<file path="src/rtl/per2axi_pkg.sv">
// Shared types and AXI constants for the peripheral-to-AXI bridge.
// Imported by the bridge top and its lane mux.
package per2axi_pkg;

  typedef enum logic [2:0] {
    IDLE,
    WRITE,
    WAIT_B,
    READ,
    WAIT_R,
    RESP
  } state_e;

  localparam logic [1:0] AXI_RESP_OKAY   = 2'b00;
  localparam logic [1:0] AXI_RESP_EXOKAY = 2'b01;
  localparam logic [1:0] AXI_RESP_SLVERR = 2'b10;
  localparam logic [1:0] AXI_RESP_DECERR = 2'b11;

  localparam logic [1:0] BURST_INCR = 2'b01;
  localparam logic [2:0] SIZE_4B    = 3'b010;

endpackage

</file>
<file path="src/rtl/per2axi_lane_mux.sv">
// Maps a 32-bit peripheral word onto the AXI data bus and back.
// On a 64-bit bus, address bit 2 picks the upper or lower lane.
module per2axi_lane_mux
  import per2axi_pkg::*;
#(
  parameter int AXI_DATA_WIDTH = 64
) (
  input  logic                        lane_i,
  input  logic [31:0]                 wdata_i,
  input  logic [3:0]                  be_i,
  input  logic [AXI_DATA_WIDTH-1:0]   rdata_i,
  output logic [AXI_DATA_WIDTH-1:0]   wdata_o,
  output logic [AXI_DATA_WIDTH/8-1:0] strb_o,
  output logic [31:0]                 rword_o
);

  if (AXI_DATA_WIDTH == 64) begin : g_w64
    assign wdata_o = {wdata_i, wdata_i};
    assign strb_o  = lane_i ? {be_i, 4'b0000}
                            : {4'b0000, be_i};
    assign rword_o = lane_i ? rdata_i[63:32]
                            : rdata_i[31:0];
  end else begin : g_w32
    logic unused_lane;
    assign unused_lane = lane_i;
    assign wdata_o     = wdata_i;
    assign strb_o      = be_i;
    assign rword_o     = rdata_i;
  end

endmodule

</file>
<file path="src/rtl/per2axi_bridge.sv">
// Peripheral slave to AXI4 master bridge: single-beat,
// one transaction in flight, response cannot be back-pressured.
module per2axi_bridge
  import per2axi_pkg::*;
#(
  parameter int PER_ADDR_WIDTH = 32,
  parameter int PER_ID_WIDTH   = 5,
  parameter int AXI_ADDR_WIDTH = 32,
  parameter int AXI_DATA_WIDTH = 64,
  parameter int AXI_ID_WIDTH   = 3,
  parameter int AXI_USER_WIDTH = 6,
  parameter int AXI_STRB_WIDTH = AXI_DATA_WIDTH/8,
  parameter int AXI_ID_VALUE   = 0
) (
  input  logic                      clk_i,
  input  logic                      rst_i,
  input  logic                      per_slave_req_i,
  input  logic [PER_ADDR_WIDTH-1:0] per_slave_add_i,
  input  logic                      per_slave_we_i,
  input  logic [31:0]               per_slave_wdata_i,
  input  logic [3:0]                per_slave_be_i,
  input  logic [PER_ID_WIDTH-1:0]   per_slave_id_i,
  output logic                      per_slave_gnt_o,
  output logic                      per_slave_r_valid_o,
  output logic                      per_slave_r_opc_o,
  output logic [31:0]               per_slave_r_rdata_o,
  output logic [PER_ID_WIDTH-1:0]   per_slave_r_id_o,
  output logic                      axi_master_aw_valid_o,
  output logic [AXI_ADDR_WIDTH-1:0] axi_master_aw_addr_o,
  output logic [2:0]                axi_master_aw_prot_o,
  output logic [7:0]                axi_master_aw_len_o,
  output logic [2:0]                axi_master_aw_size_o,
  output logic [1:0]                axi_master_aw_burst_o,
  output logic [AXI_ID_WIDTH-1:0]   axi_master_aw_id_o,
  output logic [AXI_USER_WIDTH-1:0] axi_master_aw_user_o,
  input  logic                      axi_master_aw_ready_i,
  output logic                      axi_master_w_valid_o,
  output logic [AXI_DATA_WIDTH-1:0] axi_master_w_data_o,
  output logic [AXI_STRB_WIDTH-1:0] axi_master_w_strb_o,
  output logic [AXI_USER_WIDTH-1:0] axi_master_w_user_o,
  output logic                      axi_master_w_last_o,
  input  logic                      axi_master_w_ready_i,
  input  logic                      axi_master_b_valid_i,
  input  logic [1:0]                axi_master_b_resp_i,
  input  logic [AXI_ID_WIDTH-1:0]   axi_master_b_id_i,
  input  logic [AXI_USER_WIDTH-1:0] axi_master_b_user_i,
  output logic                      axi_master_b_ready_o,
  output logic                      axi_master_ar_valid_o,
  output logic [AXI_ADDR_WIDTH-1:0] axi_master_ar_addr_o,
  output logic [2:0]                axi_master_ar_prot_o,
  output logic [7:0]                axi_master_ar_len_o,
  output logic [2:0]                axi_master_ar_size_o,
  output logic [1:0]                axi_master_ar_burst_o,
  output logic [AXI_ID_WIDTH-1:0]   axi_master_ar_id_o,
  output logic [AXI_USER_WIDTH-1:0] axi_master_ar_user_o,
  input  logic                      axi_master_ar_ready_i,
  input  logic                      axi_master_r_valid_i,
  input  logic [AXI_DATA_WIDTH-1:0] axi_master_r_data_i,
  input  logic [1:0]                axi_master_r_resp_i,
  input  logic                      axi_master_r_last_i,
  input  logic [AXI_ID_WIDTH-1:0]   axi_master_r_id_i,
  input  logic [AXI_USER_WIDTH-1:0] axi_master_r_user_i,
  output logic                      axi_master_r_ready_o
);

  state_e                    state_q;
  logic [PER_ADDR_WIDTH-1:0] addr_q;
  logic [31:0]               wdata_q;
  logic [3:0]                be_q;
  logic [PER_ID_WIDTH-1:0]   id_q;
  logic                      aw_valid_q;
  logic                      w_valid_q;
  logic                      ar_valid_q;
  logic                      b_ready_q;
  logic                      r_ready_q;
  logic                      r_valid_q;
  logic                      opc_q;
  logic [31:0]               rdata_q;
  logic [31:0]               rword;
  logic                      aw_done;
  logic                      w_done;
  logic                      unused_inputs;

  per2axi_lane_mux #(
    .AXI_DATA_WIDTH(AXI_DATA_WIDTH)
  ) u_lane_mux (
    .lane_i (addr_q[2]),
    .wdata_i(wdata_q),
    .be_i   (be_q),
    .rdata_i(axi_master_r_data_i),
    .wdata_o(axi_master_w_data_o),
    .strb_o (axi_master_w_strb_o),
    .rword_o(rword)
  );

  // A channel counts as done once its valid is gone or it handshakes now.
  assign aw_done = !aw_valid_q || axi_master_aw_ready_i;
  assign w_done  = !w_valid_q  || axi_master_w_ready_i;

  always_ff @(posedge clk_i) begin
    if (rst_i) begin
      state_q    <= IDLE;
      addr_q     <= '0;
      wdata_q    <= '0;
      be_q       <= '0;
      id_q       <= '0;
      aw_valid_q <= 1'b0;
      w_valid_q  <= 1'b0;
      ar_valid_q <= 1'b0;
      b_ready_q  <= 1'b0;
      r_ready_q  <= 1'b0;
      r_valid_q  <= 1'b0;
      opc_q      <= 1'b0;
      rdata_q    <= '0;
    end else begin
      r_valid_q <= 1'b0;
      unique case (state_q)
        IDLE: begin
          if (per_slave_req_i) begin
            addr_q  <= per_slave_add_i;
            wdata_q <= per_slave_wdata_i;
            be_q    <= per_slave_be_i;
            id_q    <= per_slave_id_i;
            if (per_slave_we_i) begin
              aw_valid_q <= 1'b1;
              w_valid_q  <= 1'b1;
              state_q    <= WRITE;
            end else begin
              ar_valid_q <= 1'b1;
              state_q    <= READ;
            end
          end
        end
        WRITE: begin
          if (axi_master_aw_ready_i) aw_valid_q <= 1'b0;
          if (axi_master_w_ready_i)  w_valid_q  <= 1'b0;
          if (aw_done && w_done) begin
            b_ready_q <= 1'b1;
            state_q   <= WAIT_B;
          end
        end
        WAIT_B: begin
          if (axi_master_b_valid_i) begin
            b_ready_q <= 1'b0;
            opc_q     <= axi_master_b_resp_i != AXI_RESP_OKAY;
            rdata_q   <= '0;
            r_valid_q <= 1'b1;
            state_q   <= RESP;
          end
        end
        READ: begin
          if (axi_master_ar_ready_i) begin
            ar_valid_q <= 1'b0;
            r_ready_q  <= 1'b1;
            state_q    <= WAIT_R;
          end
        end
        WAIT_R: begin
          if (axi_master_r_valid_i) begin
            r_ready_q <= 1'b0;
            opc_q     <= axi_master_r_resp_i != AXI_RESP_OKAY;
            rdata_q   <= rword;
            r_valid_q <= 1'b1;
            state_q   <= RESP;
          end
        end
        RESP:    state_q <= IDLE;
        default: state_q <= IDLE;
      endcase
    end
  end

  assign per_slave_gnt_o     = (state_q == IDLE) && per_slave_req_i;
  assign per_slave_r_valid_o = r_valid_q;
  assign per_slave_r_opc_o   = opc_q;
  assign per_slave_r_rdata_o = rdata_q;
  assign per_slave_r_id_o    = id_q;

  assign axi_master_aw_valid_o = aw_valid_q;
  assign axi_master_aw_addr_o  = AXI_ADDR_WIDTH'(addr_q);
  assign axi_master_aw_prot_o  = 3'b000;
  assign axi_master_aw_len_o   = 8'd0;
  assign axi_master_aw_size_o  = SIZE_4B;
  assign axi_master_aw_burst_o = BURST_INCR;
  assign axi_master_aw_id_o    = AXI_ID_WIDTH'(AXI_ID_VALUE);
  assign axi_master_aw_user_o  = '0;

  assign axi_master_w_valid_o = w_valid_q;
  assign axi_master_w_user_o  = '0;
  assign axi_master_w_last_o  = 1'b1;
  assign axi_master_b_ready_o = b_ready_q;

  assign axi_master_ar_valid_o = ar_valid_q;
  assign axi_master_ar_addr_o  = AXI_ADDR_WIDTH'(addr_q);
  assign axi_master_ar_prot_o  = 3'b000;
  assign axi_master_ar_len_o   = 8'd0;
  assign axi_master_ar_size_o  = SIZE_4B;
  assign axi_master_ar_burst_o = BURST_INCR;
  assign axi_master_ar_id_o    = AXI_ID_WIDTH'(AXI_ID_VALUE);
  assign axi_master_ar_user_o  = '0;
  assign axi_master_r_ready_o  = r_ready_q;

  assign unused_inputs = ^{axi_master_b_id_i, axi_master_b_user_i,
                           axi_master_r_last_i, axi_master_r_id_i,
                           axi_master_r_user_i};

endmodule

</file>
<file path="config.mk">
export PLATFORM = ihp-sg13g2
export DESIGN_NAME = per2axi_bridge
export DESIGN_NICKNAME = d
export VERILOG_FILES = /design/src/rtl/per2axi_pkg.sv /design/src/rtl/per2axi_lane_mux.sv /design/src/rtl/per2axi_bridge.sv
export SDC_FILE = /design/constraint.sdc
export NUM_CORES = 1
export LEC_CHECK = 0
export BUFFER_PORTS_ARGS = -buffer_cell sg13g2_buf_2
export CAP_MARGIN = 10
export CORE_MARGIN = 22
export CORE_UTILIZATION = 41
export DETAILED_ROUTE_END_ITERATION = 12
export PLACE_DENSITY = 0.78
export SLEW_MARGIN = 20
export SYNTH_ARGS = -nofsm -noshare
export SYNTH_HDL_FRONTEND = slang
export SYNTH_SLANG_ARGS = --single-unit
export TNS_END_PERCENT = 10
</file>
<file path="constraint.sdc">
create_clock -name clk_i -period 1.05 [get_ports clk_i]
set_clock_uncertainty 0.15 [all_clocks]
set_input_delay 0.0525 -clock clk_i [delete_from_list [all_inputs] [get_ports clk_i]]
set_output_delay 0.0525 -clock clk_i [all_outputs]
set_load 0.01 [all_outputs]
</file>
* Word level (Yosys, flattened, before mapping)
Index checks and enable logic that the tools add are counted.
Operators by class: equal/unequal tests 13, divide/modulo/power cells 0, bitwise logic cells 0, $add $sub $neg 0, order comparisons 0, shift-type cells 0, multiplexer cells 34, multiply operators 0, reductions and logical operators 22
Operator list (number):
- 2-to-1 mux 32 bit | 3
- case mux 32 bit (2 select lines) | 1
- inequality test 2 bit (second input constant) | 9
- 2-to-1 mux 1 bit | 15
- 2-to-1 mux 3 bit | 5
- case mux 3 bit (5 select lines) | 1
- case mux 1 bit (2 select lines) | 7
- nonzero test 2 bit | 7
- AND reduction 4 bit | 3
- AND reduction 3 bit | 3
- 2-to-1 mux 8 bit | 1
- == test 3 x 2 -> 1 bit (second input constant) | 2
- AND reduction 5 bit | 1
- == test 3 x 1 -> 1 bit (second input constant) | 1
- == test 3 bit (second input constant) | 1
- zero test 3 bit | 1
- logical AND 1 bit | 2
- zero test 1 bit | 2
- logical OR 1 bit | 2
- 2-to-1 mux 2 bit | 1
- AND reduction 2 bit | 1
Storage, ports and cells: output and inout bits 238, memories kept 0, input bits 169, bits in registers 115, logic and storage cells 82, memory bits (writable) 0, latch bits 0, bits in read-only memories 0

* Longest topological paths before layout
Gate-level depths: netlist of run 1.
depth in word-level cells 5, depth in mapped cells 9, gate-level depth less buffers 5

* Modules after synthesis
Synthesis of run 1 repeated with hierarchy kept, for this count alone.
Second synthesis, totals: cells, all modules 718, area, all modules 10888.1 µm²
By module, submodules not included:
- per2axi_bridge | area each 9543.7 µm², instances 1, seq. area each 5633.7 µm², cells each 609
- per2axi_lane_mux | area each 1344.5 µm², instances 1, seq. area each 0.0 µm², cells each 109

* Worst setup path before layout of run 1
OpenSTA, ideal clock, no wires.
path type reg2reg, from reg state_q[1], to reg addr_q[17] (netlist: axi_master_ar_addr_o[17]), arrival time 816 ps, setup time 128 ps, clock period less this slack 1095 ps, data required time 772 ps, path slack -45 ps, stages on the path, launching flop included 10, path buffers 4, path through dfrbpq_1 -> buf_8 -> nor2_2 -> nand3_1 -> buf_4 -> inv_8 -> buf_16 -> buf_16 -> nand2_2 -> a21oi_2
On the way: longest elaborated chain between the ends 2
Ends and longest elaborated chain:
- start, declared | RTL line per2axi_bridge.sv:66 | state_e state_q;
- start signal, assigned | RTL line per2axi_bridge.sv:102 | state_q <= IDLE;
- start signal, assigned | RTL line per2axi_bridge.sv:127 | state_q <= WRITE;
- start signal, assigned | RTL line per2axi_bridge.sv:130 | state_q <= READ;
- zero test 3 bit | RTL line per2axi_bridge.sv:117 | unique case (state_q)
- AND reduction 2 bit (no source line)
- end signal, assigned | RTL line per2axi_bridge.sv:120 | addr_q <= per_slave_add_i;
- end, declared | RTL line per2axi_bridge.sv:67 | logic [PER_ADDR_WIDTH-1:0] addr_q;
Every way passes these cells. A chain may end at the register's enable or synchronous reset.

* Final worst setup path of run 1
from reg state_q[1], to reg rdata_q[17] (netlist: per_slave_r_rdata_o[17])
On the way: longest elaborated chain between the ends 3, elaborated cells between the ends (all ways) 7, classes of those cells 4 x eq/ne; 1 x mux; 2 x reduce/logical
Ends and longest elaborated chain:
- == test 3 bit or == test 3 x 2 -> 1 bit (tied branches) | RTL line per2axi_bridge.sv:117
- inequality test 2 bit (no source line) or nonzero test 2 bit (tied branches)
- AND reduction 3 bit (no source line)
- end signal, assigned | RTL line per2axi_bridge.sv:162 | rdata_q <= rword;
- end, declared | RTL line per2axi_bridge.sv:78 | logic [31:0] rdata_q;
Parallel ways exist; a longest one is shown, timed or not.

==> summary.md, run 1 <==
| Metric | Value |
|---|---|
| Status | `finished with violations` |
| Failing checks | `fanout limit, setup timing` |
| Sequential share of the synthesized area | `50.6%` |
| Routed length on Metal2 | `23.3 mm` |
| HPWL after detailed placement | `26.0 mm` |
| Port-buffer cells | `330` |
| Vias in the first global route | `6990` |
| Synth-to-Final Area Change | `75.8%` |
| Diodes inserted | `0` |
| Placed cell count | `roughly 1.1k` |
| Wirelength per Cell | `32.4 um` |
| Post-Syn Area per Cell | `~16 sq um` |
| Routed Antenna Nets | `0` |
| TritonCTS buffer count | `49` |
| Cell Count, Final, Fillers Out | `between 1k and 1.5k` |
| Min Hold Slack | `roughly 0.07 ns` |
| # IOs | `about 410` |
| Largest net degree at the start of global routing | `17` |
| Vias per cell | `roughly 5.3` |
| Via count | `slightly above 7k` |
| Die H | `around 210 um` |
| Top FF cell, synth | `dfrbpq_1` |
| Metal3 WL post-DR | `16.5 mm` |
| # Taps | `0` |
| HP Class | `primary input to register` |
| Max-fanout violation count | `1` |
| Final period utilization | `123%` |
| Die Span X | `209 um` |
| DRC | `0` |
| H-tree levels | `5` |
| Max-cap viol count | `0` |
| Initial antenna violation count | `0` |
| Fmax | `around 770 MHz` |
| Gr usage total | `12.3%` |
| Routed wl Metal4 | `roughly 3.8 mm` |
| Gpl congestion | `0.617` |
| Crit end category | `register` |
| CTS Buffer Depth | `3` |
| Netlist Area Pre-Place | `between 10000 and 15000 sq um` |
| Share of layout cells above drive strength 1 | `a little over two fifths` |
| Global route overflow | `0` |
| CP Data Required Time | `roughly 1.1 ns` |
| Final setup viols | `120` |
| Worst path most repeated cell | `buf_8` |
| #FFs+latches synth | `~120` |
| Cells after synthesis | `690` |
| TritonCTS clock tree | `built` |
| P_leak | `between 0.6 and 0.7 uW` |
| Max-slew violations | `0` |
| RSZ-0062 raised after global routing | `yes` |
| Routed WL | `43.5 mm` |
| Worst Setup Slack, final | `-0.241 ns` |
| First drt pass iteration count | `4` |
| P per Cell Area | `~820 nW/um^2` |
| Slew Limit Headroom | `90.2%` |
| Root Buffer | `buf_8` |
| Worst-path clk slew | `0.03 ns` |
| Clock sink count | `between 100 and 150` |
| Starting Density | `between 40% and 50%` |
| Final hold violations | `0` |
| Core area | `26700 sq um` |
| VDD IR max | `~11 mV` |
| Fin util | `approximately 73%` |
| Least-Margin Pin Slew | `0.246 ns` |
| Worst Setup Start Kind | `register` |
| Min Tclk post-route | `about 1.3 ns` |
| Cell variety after synth | `31` |
| Die ar. | `between 40000 and 50000 sq um` |
| CP max FO | `8` |
| CP max-delay cell | `dfrbpq_2` |
| Worst-Skew Late Latency | `0.37 ns` |
| Most common cell after layout, fill and taps aside | `buf_2` |
| Rows | `between 40 and 50` |
| Commonest non-fill, non-tap cells in the layout | `buf_2 (346), dlygate4sd3_1 (151), nand2_1 (123)` |
| NumNets Final | `~1.5k` |
| Global-route wire length before repair | `about 58 mm` |
| CP Class | `register to register` |
| Worst path max stage delay | `between 0.15 and 0.2 ns` |
| Critical path cell sequence | `buf_8 -> nor2b_2 -> a221oi_1 -> buf_8 -> buf_8 -> nand2_1 -> o21ai_1` |
| Yosys warns | `1` |
| 1st-iter DRT viols | `490` |
| Critical Path AT | `about 1.3 ns` |
-- routing by layer --
layer	GRT usage [%]	vias to the layer above	part of all wire, %
Metal1	-	3332	-
Metal2	32.8	3381	53
Metal3	16.6	419	38
Metal4	1.93	2	8.6
Metal5	0	-	0.030
-- cells in the mapped netlist (2+ instances only) --
master    number  area share (%)
nand2_1      145             9.5
buf_1        138             9.0
dfrbpq_1     115              51
a21oi_1       72             5.9
a21oi_2       40             5.2
nand2_2       40             3.9
nor2b_1       40             3.3
o21ai_1       36             2.9
buf_8         16             3.4
and2_1         7            0.57
inv_1          7            0.34
buf_4          6            0.78
buf_16         5             2.0
a22oi_1        3            0.29
a221oi_1       2            0.26
nor2_1         2            0.13
or2_1          2            0.16
-- sequential cells by signal, indices dropped and copies added, names as in the netlist, 3 cells and up --
| name | count |
|---|---|
| axi_master_ar_addr_o | 32 |
| be_q | 4 |
| per_slave_r_id_o | 5 |
| per_slave_r_rdata_o | 32 |
| state_q | 3 |
| wdata_q | 32 |
-- final cells by class --
type	instances	area [sq um]
clock buffer	49	1500
sequential	115	5640
multi-input combinational	399	3820
inverter	8	56.2
fill	1034	7130
clock inverter	13	70.8
timing repair buffer	586	7220
tie	172	1250
-- where the power goes --
| part | internal, uW | switching, uW | total [uW] |
|---|---|---|---|
| clock network | 4550 | 1900 | 6450 |
| registers | 6390 | 185 | 6580 |
| logic | 1570 | 1370 | 2940 |
| total | 12500 | 3450 | 16000 |
-- logic make-up (layout without fill, tap and decap cells) --
group / after synthesis / count (layout) / synth area share, %
AND/OR/NAND/NOR: 243 / 243 / 18.2
flip-flops: 115 / 115 / 50.6
other: 2 / 172 / 0.130
buffers and inverters: 174 / 656 / 15.8
AO/OA/AOI/OAI: 154 / 154 / 14.7
multiplexers: 2 / 2 / 0.506
-- worst max-delay path: cells and delay by family (launching register included) --
family                 cells  cell delay (ns)
buffers and inverters      3             0.32
and+or+nand+nor            2             0.15
DFF                        1             0.19
AOI/OAI and AO/OA          2             0.30
-- worst paths after layout --
kind                                        startpoint                      end  slack (ns)  cells past startpoint
worst max-delay path                        state_q[1]  per_slave_r_rdata_o[17]       -0.24                      7
worst min-delay path                   per_slave_req_i               wdata_q[3]        0.07                      8
worst max register to register              state_q[1]  per_slave_r_rdata_o[17]       -0.24                      7
worst min register to register  per_slave_r_rdata_o[4]   per_slave_r_rdata_o[4]        0.14                      2
-- through the flow --
| stage | total power, uW | TNS (ns) | setup WS [ns] | instance area [sq um] |
|---|---|---|---|---|
| after floorplan | 7940 | -2.54 | -0.0340 | 12400 |
| after global routing | 16400 | -20.73 | -0.281 | 19600 |
| after CTS | 15600 | -11.40 | -0.174 | 19200 |
| after detailed placement | 8780 | -6.30 | -0.0958 | 14800 |
| final | 16000 | -12.43 | -0.241 | 19600 |
| after global placement | 8740 | -4.95 | -0.0884 | 14800 |
-- what timing repair did --
action / 4_1_cts / 5_1_grt
setup buffers: 10 / 6
hold buffers: 149 / 3
endpoints found under the setup margin: 117 / 124
pin swaps: 4 / 15
resized for setup: 37 / 54
endpoints found under the hold margin: 115 / 14
Power figures use the tool's default switching activity.
==> run 2: changes to the inputs <==
Settings changed: GPL_TIMING_DRIVEN set to 0.
==> run 2 against run 1 <==
The run still ends with fanout limit, setup timing unresolved. Clock-buffer cell count is the same. Clock power is essentially flat. Setup slack lost 0.10 ns. Critical path type unchanged. Via count grew 7.1%. Cell count grew 9.0%. Largest cell class unchanged. Sequential power is essentially flat. Wire length grew 7.3%. Global-route usage grew 0.95 points. Sequential share of layout area shrank 2.0 points. Die area is the same. Core utilization grew 5.4 points. First-iteration DRC count grew 13%.
==> summary.md, run 2 (synthesis gave the netlist of run 1 again) <==
| Metric | Value |
|---|---|
| HPWL after detailed placement | `28.6 mm (+10%)` |
| Psw | `3650 uW (+5.6%)` |
| Worst hold endpoint | `axi_master_ar_addr_o[27]` |
| Worst hold path stage count | `4 (-4)` |
| RSZ-0062 raised after global routing | `yes` |
| P_leak | `0.610 uW (-10%)` |
| Vias per cell | `5.22 (-1.7%)` |
| Clock sink count | `115 (unchanged)` |
| Rows | `43 (unchanged)` |
| Max-fanout violation count | `1 (unchanged)` |
| Slew Limit Headroom | `89.2% (-1.0 points)` |
| Combinational Power Share | `21.7% (+3.3 points)` |
| Max-slew violations | `0 (unchanged)` |
| Clock power share | `38.7% (-1.7 points)` |
| Routed Antenna Nets | `0 (unchanged)` |
| Synth-to-Final Area Change | `88.9%` |
| Status | `finished with violations` |
| Finished Cell Area | `21000 sq um (+7.4%)` |
| Wirelength per Cell | `31.9 um (-1.6%)` |
| TritonCTS buffer count | `49 (unchanged)` |
| Worst Setup Start Kind | `register` |
| Die Span X | `209 um (unchanged)` |
| Fmax | `719 MHz (-7.2%)` |
| Routed length on Metal2 | `24.9 mm (+7.0%)` |
| Starting Density | `41.7% (unchanged)` |
| Initial antenna violation count | `0 (unchanged)` |
| Final period utilization | `133% (+9.6 points)` |
| Sw frac | `22.0% (+0.33 points)` |
| Reg2Reg Depth | `9 (+2)` |
| Area of the multi-input gates | `3940 sq um (+3.1%)` |
| Final hold violations | `0 (unchanged)` |
| # IOs | `407 (unchanged)` |
| Min Hold Slack | `0.0299 ns (-0.0388 ns)` |
| Worst r2r dst | `per_slave_r_rdata_o[30]` |
| Global route overflow | `0 (unchanged)` |
| H-tree levels | `5 (unchanged)` |
| Root Buffer | `buf_8` |
| Final setup viols | `121 (+0.83%)` |
| Global-route wire length before repair | `62.1 mm (+7.1%)` |
| Gr usage total | `13.3% (+0.95 points)` |
| Share of layout cells above drive strength 1 | `40.3% (-1.5 points)` |
| Register Area | `5640 sq um (about the same)` |
| Core area | `26700 sq um (unchanged)` |
| 1st-iter DRT viols | `552 (+13%)` |
| Routed wl Metal4 | `4.46 mm (+19%)` |
| Port-buffer cells | `329 (-0.30%)` |
| Via count | `7643 (+7.1%)` |
| P per Cell Area | `790 nW/um^2 (-3.2%)` |
| Flop pwr share | `39.6% (-1.6 points)` |
| Most common cell after layout, fill and taps aside | `buf_2` |
| Internal power | `13000 uW (+3.6%)` |
| Die H | `209 um (unchanged)` |
| VDD IR max | `18.7 mV (+76%)` |
| CTS Buffer Depth | `3 (unchanged)` |
| Worst-Skew Late Latency | `0.37 ns (about the same)` |
| First drt pass iteration count | `5 (+1)` |
| Largest net degree at the start of global routing | `17 (unchanged)` |
| DRC | `0 (unchanged)` |
| Die ar. | `43600 sq um (unchanged)` |
| Worst-path clk slew | `0.02 ns (about the same)` |
| Fin util | `78.7% (+5.4 points)` |
| TritonCTS clock tree | `built` |
| Metal3 WL post-DR | `17.3 mm (+5.0%)` |
| Critical Path AT | `1.46 ns (+0.12 ns)` |
| Max-cap viol count | `0 (unchanged)` |
| Least-Margin Pin Slew | `0.271 ns (+0.0251 ns)` |
| FF-to-FF setup slack | `-0.34 ns (-0.10 ns)` |
| # Taps | `0 (unchanged)` |
| Vias in the first global route | `7394 (+5.8%)` |
| Crit end category | `register` |
| Worst Setup Slack, final | `-0.342 ns (-0.101 ns)` |
| Reg2reg start | `state_q[0]` |
| HP Class | `primary input to register` |
| Commonest non-fill, non-tap cells in the layout | `buf_2 (337), buf_1 (164), dlygate4sd3_1 (149)` |
| Routed WL | `46.7 mm (+7.3%)` |
| Failing checks | `fanout limit, setup timing` |
| Diodes inserted | `0 (unchanged)` |
| Gpl congestion | `0.609 (-1.2%)` |
| HP Start | `rst_i` |
| CP max FO | `8 (unchanged)` |
| Min Tclk post-route | `1.39 ns (+0.101 ns)` |
| Filler cell count in the final layout | `979 (-5.3%)` |
| NumNets Final | `1621 (+8.1%)` |
| CP Class | `register to register` |
| CP Data Required Time | `1.12 ns (+0.02 ns)` |
| Placed cell areas | `15600 sq um (+5.2%)` |
==> run 2: per-stage QoR <==
stage | TNS, ns | setup slack (ns) | power [uW] | std cells
3_5_place_dp | -60.92 | -0.835 | 8970 | 1228
5_1_grt | -27.34 | -0.347 | 17100 | 1463
2_1_floorplan | -2.54 | -0.0340 | 7940 | 860
4_1_cts | -19.61 | -0.270 | 16200 | 1452
6_report | -23.04 | -0.342 | 16600 | 1463
3_3_place_gp | -12.33 | -0.223 | 8830 | 1189
==> run 2: critical path, stage by stage (launching register included) <==
cell      delay [ns]
dfrbpq_1        0.18
buf_8           0.08
buf_1           0.09
nor2b_2         0.05
a221oi_1        0.17
buf_4           0.16
buf_8           0.08
buf_8           0.08
nand2_1         0.10
o21ai_1         0.09
==> run 2: repair_timing <==
action | 4_1_cts | 5_1_grt
setup buffers | 14 | 11
hold endpoints to repair | 115 | 0
hold buffers | 149 | 0
resized for setup | 113 | 60
pin swaps | 7 | 17
endpoints found under the setup margin | 119 | 126
==> run 2: worst max path at each step <==
stage | from | endpoint | slack, ns | depth (start not counted)
after floorplan | state_q[0] | axi_master_ar_addr_o[17] | -0.03 | 9
after global placement | axi_master_ar_addr_o[2] | per_slave_r_rdata_o[30] | -0.22 | 4
after detailed placement | state_q[0] | wdata_q[28] | -0.83 | 11
after CTS | state_q[1] | per_slave_gnt_o | -0.27 | 8
after global routing | state_q[0] | per_slave_r_rdata_o[30] | -0.35 | 9
final | state_q[0] | per_slave_r_rdata_o[30] | -0.34 | 9
==> run 2: power by group through the flow <==
stage	clock, uW	combinational, uW	sequential, uW
after floorplan	0	1340	6600
final	6430	3600	6580
after global placement	0	2240	6580
after detailed placement	0	2370	6600
after global routing	6700	3810	6610
after CTS	6370	3290	6560
==> run 2: area by class of cell <==
type | instances | area share [%]
plain buffers | 165 | 8.57
clock buffers | 49 | 7.16
clock inverters | 13 | 0.337
inverters | 8 | 0.276
multi-input cells | 399 | 18.7
flip-flops and latches | 115 | 26.9
tie cells | 172 | 5.94
repair buffers | 542 | 32.1
==> run 2: layer usage <==
| metal | track usage [%] | vias to the layer above | share of wire (%) |
|---|---|---|---|
| Metal5 | 0 | - | 0.049 |
| Metal1 | - | 3585 | - |
| Metal4 | 2.21 | 6 | 9.5 |
| Metal3 | 17.3 | 482 | 37 |
| Metal2 | 35.9 | 3570 | 53 |
